$ cat src/rtl/collision_score.sv
// collision_score: per-frame player/pipe/boundary collision check, BCD scoring and IDLE/PLAY/OVER game FSM
module collision_score #(
  parameter int P_X   = 160,
  parameter int P_W   = 20,
  parameter int P_H   = 20,
  parameter int T_W   = 29,
  parameter int S_Z   = 120,
  parameter int SCR_H = 480
) (
  input  logic        clk,
  input  logic        reset,
  input  logic        frame_tick,
  input  logic        start,
  input  logic [9:0]  p_y,
  input  logic [9:0]  o1_x,
  input  logic [9:0]  o2_x,
  input  logic [9:0]  o3_x,
  input  logic [9:0]  S_H1,
  input  logic [9:0]  S_H2,
  input  logic [9:0]  S_H3,
  output logic [1:0]  state,
  output logic        game_over,
  output logic        hit,
  output logic [15:0] score,
  output logic [15:0] high_score
);
  typedef enum logic [1:0] {IDLE, PLAY, OVER} state_t;
  state_t state_q, state_d;
  logic [2:0][9:0] ox, sh;
  logic [2:0] pipe, nw, pass;
  logic [10:0] py, py_bot;
  logic [1:0] n;
  logic bound, coll, hit_d;
  logic [15:0] score_d, high_d;
  assign ox = {o3_x, o2_x, o1_x};
  assign sh = {S_H3, S_H2, S_H1};
  assign py = {1'b0, p_y};
  assign py_bot = py + 11'(P_H - 1);
  for (genvar i = 0; i < 3; i++) begin : g_obs
    logic [10:0] x, h;
    assign x = {1'b0, ox[i]};
    assign h = {1'b0, sh[i]};
    assign pipe[i] = x <= 11'(P_X + P_W + T_W - 3) && x >= 11'(P_X) &&
                     (py < h || py_bot >= h + 11'(S_Z - 1));
    assign nw[i] = !pass[i] && x < 11'(P_X);
  end
  assign bound = p_y == 10'd0 || py_bot >= 11'(SCR_H - 1);
  assign coll = bound | |pipe;
  assign n = {1'b0, nw[0]} + {1'b0, nw[1]} + {1'b0, nw[2]};
  // Ripple the 0..3 increment through the digits; a carry out of the top digit saturates.
  function automatic logic [15:0] bcd_inc(input logic [15:0] s, input logic [1:0] a);
    logic [4:0] d;
    logic [1:0] c;
    logic [15:0] r;
    c = a;
    r = '0;
    for (int k = 0; k < 4; k++) begin
      d = {1'b0, s[4*k+:4]} + {3'b0, c};
      c = {1'b0, d > 5'd9};
      r[4*k+:4] = d > 5'd9 ? 4'(d - 5'd10) : d[3:0];
    end
    return c[0] ? 16'h9999 : r;
  endfunction
  always_comb begin
    state_d = state_q;
    score_d = score;
    high_d = high_score;
    hit_d = 1'b0;
    unique case (state_q)
      IDLE: state_d = start ? PLAY : IDLE;
      PLAY: if (frame_tick) begin
        if (coll) begin
          state_d = OVER;
          hit_d = 1'b1;
          high_d = score > high_score ? score : high_score;
        end else score_d = bcd_inc(score, n);
      end
      OVER: if (start) begin
        state_d = IDLE;
        score_d = '0;
      end
      default: state_d = IDLE;
    endcase
  end
  always_ff @(posedge clk or posedge reset)
    if (reset) begin
      state_q <= IDLE;
      game_over <= 1'b0;
      hit <= 1'b0;
      score <= '0;
      high_score <= '0;
      pass <= '0;
    end else begin
      state_q <= state_d;
      game_over <= state_d == OVER;
      hit <= hit_d;
      score <= score_d;
      high_score <= high_d;
      if (frame_tick) pass <= {ox[2] < 10'(P_X), ox[1] < 10'(P_X), ox[0] < 10'(P_X)};
    end
  assign state = state_q;
endmodule

$ cat config.mk
export PLATFORM = asap7
export DESIGN_NAME = collision_score
export DESIGN_NICKNAME = d
export VERILOG_FILES = /design/src/rtl/collision_score.sv
export SDC_FILE = /design/constraint.sdc
export NUM_CORES = 1
export LEC_CHECK = 0
export ABC_AREA = 1
export BUFFER_PORTS_ARGS = -buffer_cell BUFx2_ASAP7_75t_R
export CORE_UTILIZATION = 46
export CORNER = BC
export CTS_BUF_LIST = BUFx2_ASAP7_75t_R
export CTS_CLUSTER_SIZE = 14
export DETAILED_ROUTE_END_ITERATION = 16
export PLACE_DENSITY = 0.78
export SLEW_MARGIN = 10
export SYNTH_ARGS = -nofsm -noshare
export SYNTH_HDL_FRONTEND = slang
export SYNTH_SLANG_ARGS = --single-unit
$ cat constraint.sdc
# times in ps, capacitances in fF
create_clock -name clk -period 630 [get_ports clk]
set_input_delay 94.5 -clock clk [delete_from_list [all_inputs] [get_ports clk]]
set_output_delay 94.5 -clock clk [all_outputs]
set_load 10 [all_outputs]
**Yosys cells after proc, flatten, opt, wreduce, memory -nomap -nowiden**

Index checks and enable logic that the tools add are counted.

- Add/subtract/negate cells: 13
- Order comparisons: 24
- Reductions and logical operators: 22
- Bitwise operators: 1
- Mux-type cells: 16
- Equality and inequality tests: 6

Operators with widths:

| operator | number |
|---|---|
| two-way mux 16 bit | 4 |
| < comparator 10 x 8 -> 1 bit (second input constant) | 6 |
| adder 10 x 7 -> 11 bit (second input constant) | 3 |
| >= comparator 11 bit | 3 |
| case mux 16 bit (2 select lines) | 1 |
| >= comparator 10 x 8 -> 1 bit (second input constant) | 3 |
| <= comparator 10 x 8 -> 1 bit (second input constant) | 3 |
| < comparator 10 bit | 3 |
| greater-than comparator 5 x 4 -> 1 bit (second input constant) | 4 |
| greater-than comparator 16 bit | 1 |
| adder 4 x 1 -> 5 bit | 3 |
| two-way mux 4 bit | 3 |
| subtractor 4 bit (second input constant) | 3 |
| adder 10 x 5 -> 11 bit (second input constant) | 1 |
| >= comparator 11 x 9 -> 1 bit (second input constant) | 1 |
| zero test 10 bit | 1 |
| logical AND 1 bit | 9 |
| AND reduction 4 bit | 2 |
| two-way mux 2 bit | 3 |
| inequality test 2 bit (second input constant) | 3 |
| case mux 2 bit (3 select lines) | 1 |
| adder 4 x 2 -> 5 bit | 1 |
| == test 2 bit (second input constant) | 2 |
| logical OR 1 bit | 4 |
| other kinds (9) | 14 |

- Input bits: 74
- Output and inout port bits: 36
- Logic and storage cells: 88
- Register bits: 39

**Longest topological paths before layout**

Gate-level depths: netlist (run 1).

- Depth after elaboration: 16
- Gate-level depth with buffers: 25
- Depth with buffers taken out: 25

**Worst setup path before layout (run 1)**

No wires, ideal clock.

- Kind: input to register
- From: in o3_x[7]
- To: reg score[1]
- Buffers on the path: 0
- Setup time: 15.0 ps
- Path slack: 89.9 ps
- Stages on the path: 25
- Arrival: 525.2 ps
- Cell sequence: NAND2x1 AND2x2 INVx1 AO21x1 INVx1 NAND2x1 FAx1 NAND2x1 FAx1 INVx1 NAND2x1 OA21x2 NAND2x2 NAND2x2 OAI21x1 NOR2x2 NOR2x2 AOI21x1 INVx2 OAI21x1 OAI21x1 NAND2x2 NOR2x1 NOR3x1 NOR2x2

- Longest elaborated chain between the ends: 15
- Elaborated cells on any way between the ends: 25
- Those cells by class: 6 x add/sub; 7 x order compare; 1 x eq/ne; 5 x mux; 1 x bitwise; 5 x reduce/logical

Ends and longest elaborated chain:

| item | RTL line | source |
|---|---|---|
| start: declaration | 17 | `input logic [9:0] o3_x,` |
| < comparator 10 x 8 -> 1 bit | 45 | `assign nw[i] = !pass[i] && x < 11'(P_X);` |
| logical AND 1 bit | 45 |  |
| adder 2 x 1 -> 2 bit | 49 | `assign n = {1'b0, nw[0]} + {1'b0, nw[1]} + {1'b0, nw[2]};` |
| adder 4 x 2 -> 5 bit | 58 | `d = {1'b0, s[4*k+:4]} + {3'b0, c};` |
| greater-than comparator 5 x 4 -> 1 bit | 59, 60 |  |
| adder 4 x 1 -> 5 bit | 58 |  |
| greater-than comparator 5 x 4 -> 1 bit | 59 | `c = {1'b0, d > 5'd9};` |
| adder 4 x 1 -> 5 bit | 58 |  |
| greater-than comparator 5 x 4 -> 1 bit | 59 |  |
| adder 4 x 1 -> 5 bit | 58 |  |
| greater-than comparator 5 x 4 -> 1 bit | 59 |  |
| two-way mux 16 bit | 62 | `return c[0] ? 16'h9999 : r;` |
| two-way mux 16 bit | 72 | `if (coll) begin` |
| two-way mux 16 bit | 71 | `PLAY: if (frame_tick) begin` |
| case mux 16 bit (2 select lines) | 69 | `unique case (state_q)` |
| end signal: assignment | 97 | `score <= score_d;` |
| end: declaration | 24 | `output logic [15:0] score,` |

Several ways; a longest one is shown, not always the timed one. The select of a mux whose other input is x is not followed.
A chain may end at the register's enable or synchronous reset.

**Worst setup path in the final report (run 1)**

- From: in o3_x[7]
- To: reg score[2]

The elaborated chain is that of the path after synthesis.

==> flow_metrics.tcl, run 1 <==
set metrics [dict create \
    drt_first_pass_iters 4 \
    synthCells 684 \
    synth_comb_area_leader "simple AND/OR/NAND/NOR gates" \
    crit_slowest_cell "FAx1" \
    instances_no_fill 912 \
    min_period_over_period_pct 87.1 \
    end_kind "flop" \
    post-cts-setup-buffers 0 \
    slew_headroom_pct 25.5 \
    num_io_pins 110 \
    drv_cap 0 \
    yosysUniqueCellTypes 41 \
    layout_commonest_cell "BUFx2" \
    rsz0062_at_grt "no" \
    synth_area_um2 79.3 \
    cts_sinks 38 \
    wl_per_cell_um 1.63 \
    synth-seq-cells 38 \
    clkTransAtPathRegs_ps 28 \
    drt_wl_total_um 1490 \
    gp_congestion 0.582 \
    synth_top_cell_by_area "DFFASRHQNx1" \
    final_core_util_pct 53.3 \
    coreArea_um2 169 \
    cp-startpoint "o3_x[7]" \
    syn2layout_area_growth_pct 13.9 \
    rows 48 \
    gr-total-overflow 0 \
    final_max_slew_viol_count 0 \
    ir_drop_mv 3.46 \
    crit_buf_inv 5 \
    clock_latency_ps 41 \
    grt_pass1_vias 5838 \
    fin_skew_ps 4.71 \
    hold_start "pass[1]" \
    drive_gt1_share_pct 32.8 \
    cp.arrival_ps 575 \
    cts-root-buf "BUFx2" \
    power.density_nw_per_um2 12300 \
    m3_length_um 772 \
    m2_length_um 530 \
    synth_xor_area_share_pct 10.1 \
    drt_iter0_drc 113 \
    h-tree-depth 2 \
    grt_start_max_net_pins 39 \
    startpoint_type "input pin" \
    die_area_um2 229 \
    synth_compound_area_share_pct 25.4 \
    synth_fa_ha_area_share_pct 2.34 \
    synth_area_leaders "DFFASRHQNx1 18%, AOI21x1 9.0%, NAND2x1 8.9%, OAI21x1 8.8%, NOR2x1 8.5%" \
    clock.fmax_mhz 1820 \
    cts_resized 0 \
    place_area_um2 89.7 \
    worst-slew-pin-transition_ps 239 \
    reg2reg_from "pass[0]" \
    synth_simple_gate_area_share_pct 33.9 \
    ant_nets 0 \
    die_h_um 15.1 \
    drc 0 \
    via_per_inst 6.44 \
    wl_m4_um 125 \
    p_total_mw 1.11 \
    cts_tree "done" \
    stdcell_area_um2 90.3 \
    hold_viol 0 \
    final_cell_mix "114 x BUFx2, 106 x INVx1, 81 x NAND2x1, 77 x NOR2x1, 61 x AOI21x1" \
    yosysSeqAreaShare_pct 18.2 \
    dp.cells 904 \
    fillers 945 \
    clockBufferDepth 2 \
    path_common_cell "NAND2x1" \
    vias 5870 \
    top_layer_used "M5" \
    cts_made_buffers 5 \
    yosysWarnings 1 \
    die_w_um 15.1 \
    track_usage_pct 8.13 \
    hpwl_um 1280 \
    syn_avg_cell_area_um2 0.116 \
    critPathKind "input pin to flop" \
    fin_crit_ps 549 \
    finalSetupViolations 0 \
    nets 891 \
    seqCellArea_um2 14.4 \
    hp-class "flop to flop" \
    crit_fanout 8 \
    multi_input_area_um2 56.9 \
    max_stage_delay_ps 49 \
    cp_top_family "simple AND/OR/NAND/NOR gates" \
    leakagePower_nw 51.3 \
    antenna_cells 0 \
    grt_pass1_wl_um 2490 \
    ctsHoldBuffers 0 \
    tns_ps 0 \
    start_util_pct 46.8 \
    synth_top_area_share_pct 18.2 \
    io_buffers 109 \
    status "complete, no violations" \
    crit_required_ps 656 \
]
cell families (layout without fill, tap and decap cells):
family	after synthesis	count (layout)
and+or+nand+nor	259	259
AOI/OAI and AO/OA	175	175
adders and majority gates	13	13
other	1	38
buffers and inverters	148	243
xor gates and xnor gates	50	50
DFF	38	38
metrics by stage:
step	setup WS, ps	hold WS [ps]
final	81.2	51.2
after global routing	61.1	52.7
after CTS	83.4	50.5
after detailed placement	41.1	49.8
after global placement	51.7	49.9
after floorplan	89.9	47.6
Yosys cell counts (all sizes together):
master / instances
AND2: 9
AND3: 12
AND4: 5
AND5: 1
AO21: 19
AO22: 4
AO221: 3
AO32: 3
AOI21: 61
AOI211: 1
AOI22: 7
BUF: 24
DFFASRHQN: 38
FA: 2
INV: 124
MAJ: 11
NAND2: 106
NAND3: 3
NOR2: 93
NOR3: 19
OA21: 9
OA211: 7
OAI21: 60
OAI22: 1
OR2: 5
OR3: 3
OR4: 3
TIEHI: 1
XNOR2: 11
XOR2: 39
final timing paths:
kind / depth (start not counted) / end / slack (ps)
setup / recovery: 26 / score[2] / 81
hold / removal: 2 / pass[1] / 51
min in group asynchronous: 2 / pass[0] / 111
max in group asynchronous: 2 / high_score[14] / 481
hold reg to reg: 2 / pass[1] / 51
setup reg to reg: 20 / score[10] / 147
layout make-up:
cell class | instances | area share (%)
clock buffers | 5 | 0.404
clock inverters | 3 | 0.226
inverters | 124 | 6.36
multi-input cells | 497 | 63.0
flip-flops and latches | 38 | 16.0
well taps | 96 | 3.10
tie cells | 38 | 1.84
repair buffers | 111 | 9.06
worst reg2reg max path: stages, from the launching register on:
cell,delay [ps]
DFFASRHQNx1,50
NAND2x1,19
FAx1,50
NAND2x1,22
FAx1,49
INVx1,18
NAND2x1,11
OA21x2,23
NAND2x2,13
NAND2x2,11
OAI21x1,23
NOR2x2,15
NOR2x2,12
AOI21x1,19
INVx2,13
OAI21x1,11
OAI21x1,37
NAND2x2,29
NOR2x1,16
NOR3x1,18
NOR2x2,10
per-layer routing:
metal | GRT usage, % | vias up
M7 | 0 | -
M1 | - | 2394
M6 | 0 | 0
M4 | 1.84 | 63
M3 | 17.8 | 279
M2 | 17.0 | 3134
M5 | 2.49 | 0
flip-flops by register name, summed over array words and instances (netlist names):
register    count
high_score     16
score          16
state           1
pass            3
game_over       1
hit             1
power breakdown:
part	switching, mW	internal, mW
registers	0.0473	0.148
logic	0.554	0.312
clock network	0.0331	0.0131
total	0.635	0.473
No activity file was read; power rests on OpenSTA's default activity.
==> inputs of run 2 (changes only) <==
--- a/config.mk
+++ b/config.mk
@@ -5,7 +5,6 @@
 export SDC_FILE = /design/constraint.sdc
 export NUM_CORES = 1
 export LEC_CHECK = 0
-export ABC_AREA = 1
 export BUFFER_PORTS_ARGS = -buffer_cell BUFx2_ASAP7_75t_R
 export CORE_UTILIZATION = 46
 export CORNER = BC
==> run 2 against run 1 <==
  * Highest routed layer unchanged
  * Critical path type unchanged
  * Largest power group unchanged
  * Core utilization barely moved
  * Critical endpoint is now score[10]
  * Worst setup slack improved by 1.9 ps
  * Clock-buffer cell count rose by 1
  * Fmax rose by 0.35%
==> flow_metrics.tcl, run 2 <==
set metrics [dict create \
    die_w_um 14.8 \
    layout_commonest_cell "BUFx2" \
    tns_ps 0 \
    cts_made_buffers 5 \
    synth-seq-cells 38 \
    clockBufferDepth 2 \
    antenna_cells 0 \
    critPathKind "input pin to flop" \
    drv_cap 0 \
    final_max_slew_viol_count 0 \
    vias 6351 \
    wl_per_cell_um 2.10 \
    reg2reg_from "pass[0]" \
    grt_pass1_wl_um 2710 \
    grt_start_max_net_pins 39 \
    reg2reg_slack_ps 141 \
    drc 0 \
    status "complete, no violations" \
    drt_first_pass_iters 4 \
    die_h_um 14.8 \
    top_regs "high_score (16), score (16), pass (3)" \
    yosysSeqAreaShare_pct 19.2 \
    hold_start "high_score[9]" \
    synth.most_common_cell "INVx1" \
    synth_area_um2 74.9 \
    reg2reg_depth 15 \
    cp.arrival_ps 574 \
    r2r-end "score[10]" \
    track_usage_pct 9.38 \
    cts_sinks 38 \
    synth_top_cell_by_area "DFFASRHQNx1" \
    yosysUniqueCellTypes 49 \
    cts_resized 0 \
    fin_skew_ps 3.11 \
    via_per_inst 7.81 \
    grt_pass1_vias 5918 \
    hpwl_um 1390 \
    startpoint_type "input pin" \
    min_period_over_period_pct 86.8 \
    num_io_pins 110 \
    synth_area_leaders "DFFASRHQNx1 19%, AO21x1 5.4%, OAI21x1 4.7%, XNOR2x2 4.5%, INVx1 4.3%" \
    ir_drop_mv 1.95 \
    synthCells 612 \
    gr-total-overflow 0 \
    fin_crit_ps 547 \
    worst-slew-pin-transition_ps 248 \
    h-tree-depth 2 \
    finalSetupViolations 0 \
    drt_iter0_drc 196 \
    syn_avg_cell_area_um2 0.122 \
    syn2layout_area_growth_pct 12.1 \
    nets 796 \
    yosysWarnings 1 \
    rsz0062_at_grt "no" \
    clock.fmax_mhz 1830 \
    final_cell_mix "115 x BUFx2, 74 x INVx1, 46 x AO21x1, 38 x DFFASRHQNx1, 38 x TIEHIx1" \
    end_kind "flop" \
    final_core_util_pct 53.3 \
    ctsHoldBuffers 0 \
    synth_common_cells "74 x INVx1, 46 x AO21x1, 38 x DFFASRHQNx1, 34 x BUFx2" \
    ant_nets 0 \
    coreArea_um2 158 \
    clock_latency_ps 40 \
    worstHoldEndpoint "high_score[9]" \
    rows 46 \
    die_area_um2 218 \
    synth_top_area_share_pct 19.2 \
    clkTransAtPathRegs_ps 26 \
    gp_congestion 0.639 \
    cts_tree "done" \
    crit_fanout 13 \
    io_buffers 109 \
    cts-root-buf "BUFx2" \
    slew_headroom_pct 22.5 \
    hold_viol 0 \
    power.density_nw_per_um2 8380 \
    whs_path_depth 1 \
    async_flop_share_pct 100 \
    leakagePower_nw 46.1 \
    postSynth.topFlopCell "DFFASRHQNx1" \
    hp-class "flop to flop" \
    crit_required_ps 657 \
    drive_gt1_share_pct 39.3 \
    post-cts-setup-buffers 0 \
    drt_wl_total_um 1710 \
    start_util_pct 47.5 \
]
## run 2: cell types whose count changed after synthesis, moves of 22 or more
cell and delta:
OR3x1 +25, OA21x2 +22, NOR2x1 -64, NAND2x2 -23, INVx1 -32, XOR2x2 -24, AOI21x1 -45, NAND2x1 -50
OAI21x1 -30, AO21x1 +27
## run 2: layout make-up
| class | instances | area (um2) |
|---|---|---|
| Sequential cell | 38 | 14.4 |
| Fill cell | 820 | 73.6 |
| Clock inverter | 2 | 0.117 |
| Multi-Input combinational cell | 453 | 53.4 |
| Timing Repair Buffer | 110 | 8.03 |
| Tap cell | 92 | 2.68 |
| Tie cell | 38 | 1.66 |
| Inverter | 74 | 3.24 |
| Clock buffer | 6 | 0.437 |
## run 2: cells by family after synthesis
kind of cell / synth area share, %
AND/OR/NAND/NOR: 21.1
buffers and inverters: 9.46
flip-flops: 19.2
other: 0.0584
adder cells (fa/ha/maj): 1.95
XOR/XNOR: 7.72
AO/OA/AOI/OAI: 40.4
## run 2: power by group
group	internal [mW]	switching, mW	leakage (nW)
combinational	0.198	0.288	41.5
clock	0.0138	0.0320	0.326
sequential	0.128	0.0440	4.29
total	0.340	0.364	46.1
## run 2: layer usage
metal / part of all wire, % / vias up / GRT usage (%) / wire, um
M7: 0 / - / 0 / 0
M6: 0 / 0 / 0 / 0
M5: 5.5 / 0 / 3.04 / 94
M4: 9.3 / 82 / 2.29 / 158
M3: 51 / 402 / 20.1 / 862
M2: 35 / 3467 / 20.0 / 589
M1: - / 2400 / - / -
## run 2: how the worst max path moves through the flow
stage | startpoint | end | cells after the start
2_1_floorplan | o3_x[8] | score[10] | 18
3_3_place_gp | o3_x[8] | score[10] | 19
3_5_place_dp | o3_x[8] | score[10] | 19
4_1_cts | o3_x[8] | score[10] | 19
5_1_grt | o3_x[8] | score[10] | 19
6_report | o3_x[8] | score[10] | 19
## run 2: metrics by stage
step	hold WS, ps	setup WS (ps)	area (um2)	power (mW)	std cells
2_1_floorplan	40.2	130	76.6	0.590	649
3_3_place_gp	43.8	59.6	83.4	0.653	805
3_5_place_dp	44.8	45.8	83.4	0.659	805
4_1_cts	45.2	88.0	84.0	0.703	813
5_1_grt	47.4	69.5	84.0	0.724	813
6_report	45.0	83.2	84.0	0.703	813
## run 2: worst max-delay path: stages
cell	delay [ps]
BUFx2	11
OR2x2	17
AO21x1	19
AOI21x1	15
NAND2x1	11
FAx1	47
NAND2x1	13
FAx1	66
BUFx3	24
NAND2x1	11
AO21x1	22
AO21x1	26
AO31x2	22
AOI211x1	34
OAI21x1	49
AND2x2	35
OA211x2	22
AO21x1	11
AO32x1	18
==> inputs of run 3 (changes only) <==
--- a/config.mk
+++ b/config.mk
@@ -6,12 +6,12 @@
 export NUM_CORES = 1
 export LEC_CHECK = 0
 export BUFFER_PORTS_ARGS = -buffer_cell BUFx2_ASAP7_75t_R
-export CORE_UTILIZATION = 46
+export CORE_UTILIZATION = 30
 export CORNER = BC
 export CTS_BUF_LIST = BUFx2_ASAP7_75t_R
 export CTS_CLUSTER_SIZE = 14
 export DETAILED_ROUTE_END_ITERATION = 16
-export PLACE_DENSITY = 0.78
+export PLACE_DENSITY = 0.59
 export SLEW_MARGIN = 10
 export SYNTH_ARGS = -nofsm -noshare
 export SYNTH_HDL_FRONTEND = slang
==> run 3 against run 2 <==
  * Flip-flop and latch count is the same
  * Sequential share of layout area shrank 0.12 points
  * Global-route usage shrank 2.9 points
  * Critical path depth shrank 1
  * First-iteration DRC count grew 23%
  * Critical path type unchanged
  * Critical endpoint unchanged
  * Largest power group unchanged
==> flow_metrics.tcl, run 3 (same netlist as run 2, synthesis figures left out) <==
set metrics [dict create \
    drv_cap 0 \
    startpoint_type "input pin" \
    cts_made_buffers 5 \
    antenna_cells 0 \
    cts_resized 0 \
    clock.fmax_mhz 1690 \
    via_per_inst 7.36 \
    ant_nets 0 \
    io_buffers 109 \
    drc 0 \
    h-tree-depth 2 \
    rows 58 \
    wl_per_cell_um 2.10 \
    dp.cells 828 \
    cts_tree "done" \
    die_w_um 17.8 \
    top_regs "high_score (16), score (16), pass (3)" \
    clock_latency_ps 41 \
    min_period_over_period_pct 94.2 \
    hp-class "flop to flop" \
    tns_ps 0 \
    end_kind "flop" \
    drt_iter0_drc 242 \
    hold_viol 0 \
    gr-total-overflow 0 \
    slew_headroom_pct 21.6 \
    cts_sinks 38 \
    drt_wl_total_um 1760 \
    drt_first_pass_iters 4 \
    final_max_slew_viol_count 0 \
    grt_pass1_vias 5694 \
    vias 6154 \
    place_ws_ps -2.64 \
    clockBufferDepth 2 \
    gp_congestion 0.567 \
    hpwl_um 1440 \
    ir_drop_mv 5.74 \
    fin_crit_ps 593 \
    finalSetupViolations 0 \
    start_util_pct 30.3 \
    critPathKind "input pin to flop" \
    rsz0062_at_grt "no" \
    layout_setup_ws_ps 36.7 \
    drive_gt1_share_pct 39.2 \
    clkTransAtPathRegs_ps 27 \
    status "complete, no violations" \
    track_usage_pct 6.47 \
    layout_commonest_cell "BUFx2" \
    ctsHoldBuffers 0 \
    worst-slew-pin-transition_ps 251 \
    p_total_mw 0.701 \
    num_io_pins 110 \
    nets 795 \
    die_h_um 17.8 \
    syn2layout_area_growth_pct 12.9 \
    final_cell_mix "114 x BUFx2, 74 x INVx1, 46 x AO21x1, 38 x DFFASRHQNx1, 38 x TIEHIx1" \
    grt_start_max_net_pins 39 \
    post-cts-setup-buffers 0 \
    crit_fanout 13 \
    cts-root-buf "BUFx2" \
    grt_pass1_wl_um 2760 \
    power.density_nw_per_um2 8290 \
    fin_skew_ps 3.55 \
    crit_required_ps 657 \
    coreArea_um2 247 \
    cp.arrival_ps 621 \
    die_area_um2 317 \
    leakagePower_nw 46.0 \
    instances_no_fill 836 \
]
==> run 3: final cells by class <==
cell class	count	area [um2]
tie cells	38	1.66
repair buffers	109	7.95
clock inverters	3	0.190
well taps	116	3.38
fillers	1233	162
flip-flops and latches	38	14.4
clock buffers	5	0.365
inverters	74	3.24
multi-input cells	453	53.4
==> run 3: metrics by stage <==
step                      util (%)  area (um2)  hold WS (ps)
final                         34.3        84.6          46.5
after floorplan                  -        76.6          40.2
after CTS                     34.3        84.6          46.2
after global placement        34.0        84.0          44.6
after detailed placement      34.0        84.0          46.0
after global routing          34.3        84.6          47.8
==> run 3: where the power goes <==
part	leakage [nW]	switching [mW]	internal, mW
registers	4.29	0.0447	0.128
logic	41.4	0.286	0.197
clock network	0.332	0.0333	0.0127
total	46.0	0.364	0.337
==> run 3: path summary, 6_finish.rpt <==
path	to	cells past startpoint	slack, ps	from
max	score[10]	18	37	o3_x[8]
min	score[8]	1	46	score[8]
max reg2reg	score[10]	14	95	pass[0]
min reg2reg	score[8]	1	46	score[8]
max in group asynchronous	score[9]	2	478	reset
min in group asynchronous	high_score[0]	2	106	reset
==> run 3: layer usage <==
metal | up-vias | wire length, um | global-route usage [%]
M7 | - | 0 | 0.0177
M6 | 0 | 0 | 0
M5 | 4 | 67 | 1.77
M4 | 57 | 142 | 1.83
M3 | 346 | 877 | 13.3
M2 | 3348 | 667 | 14.6
M1 | 2399 | - | -
==> run 3: worst max-delay path: stages <==
cell,delay (ps)
BUFx2,11
OR2x2,17
AO21x1,19
AOI21x1,15
NAND2x1,11
FAx1,48
NAND2x1,22
FAx1,106
NAND2x1,29
AO21x1,23
AO21x1,26
AO31x2,22
AOI211x1,34
OAI21x1,49
AND2x2,35
OA211x2,22
AO21x1,11
AO32x1,18
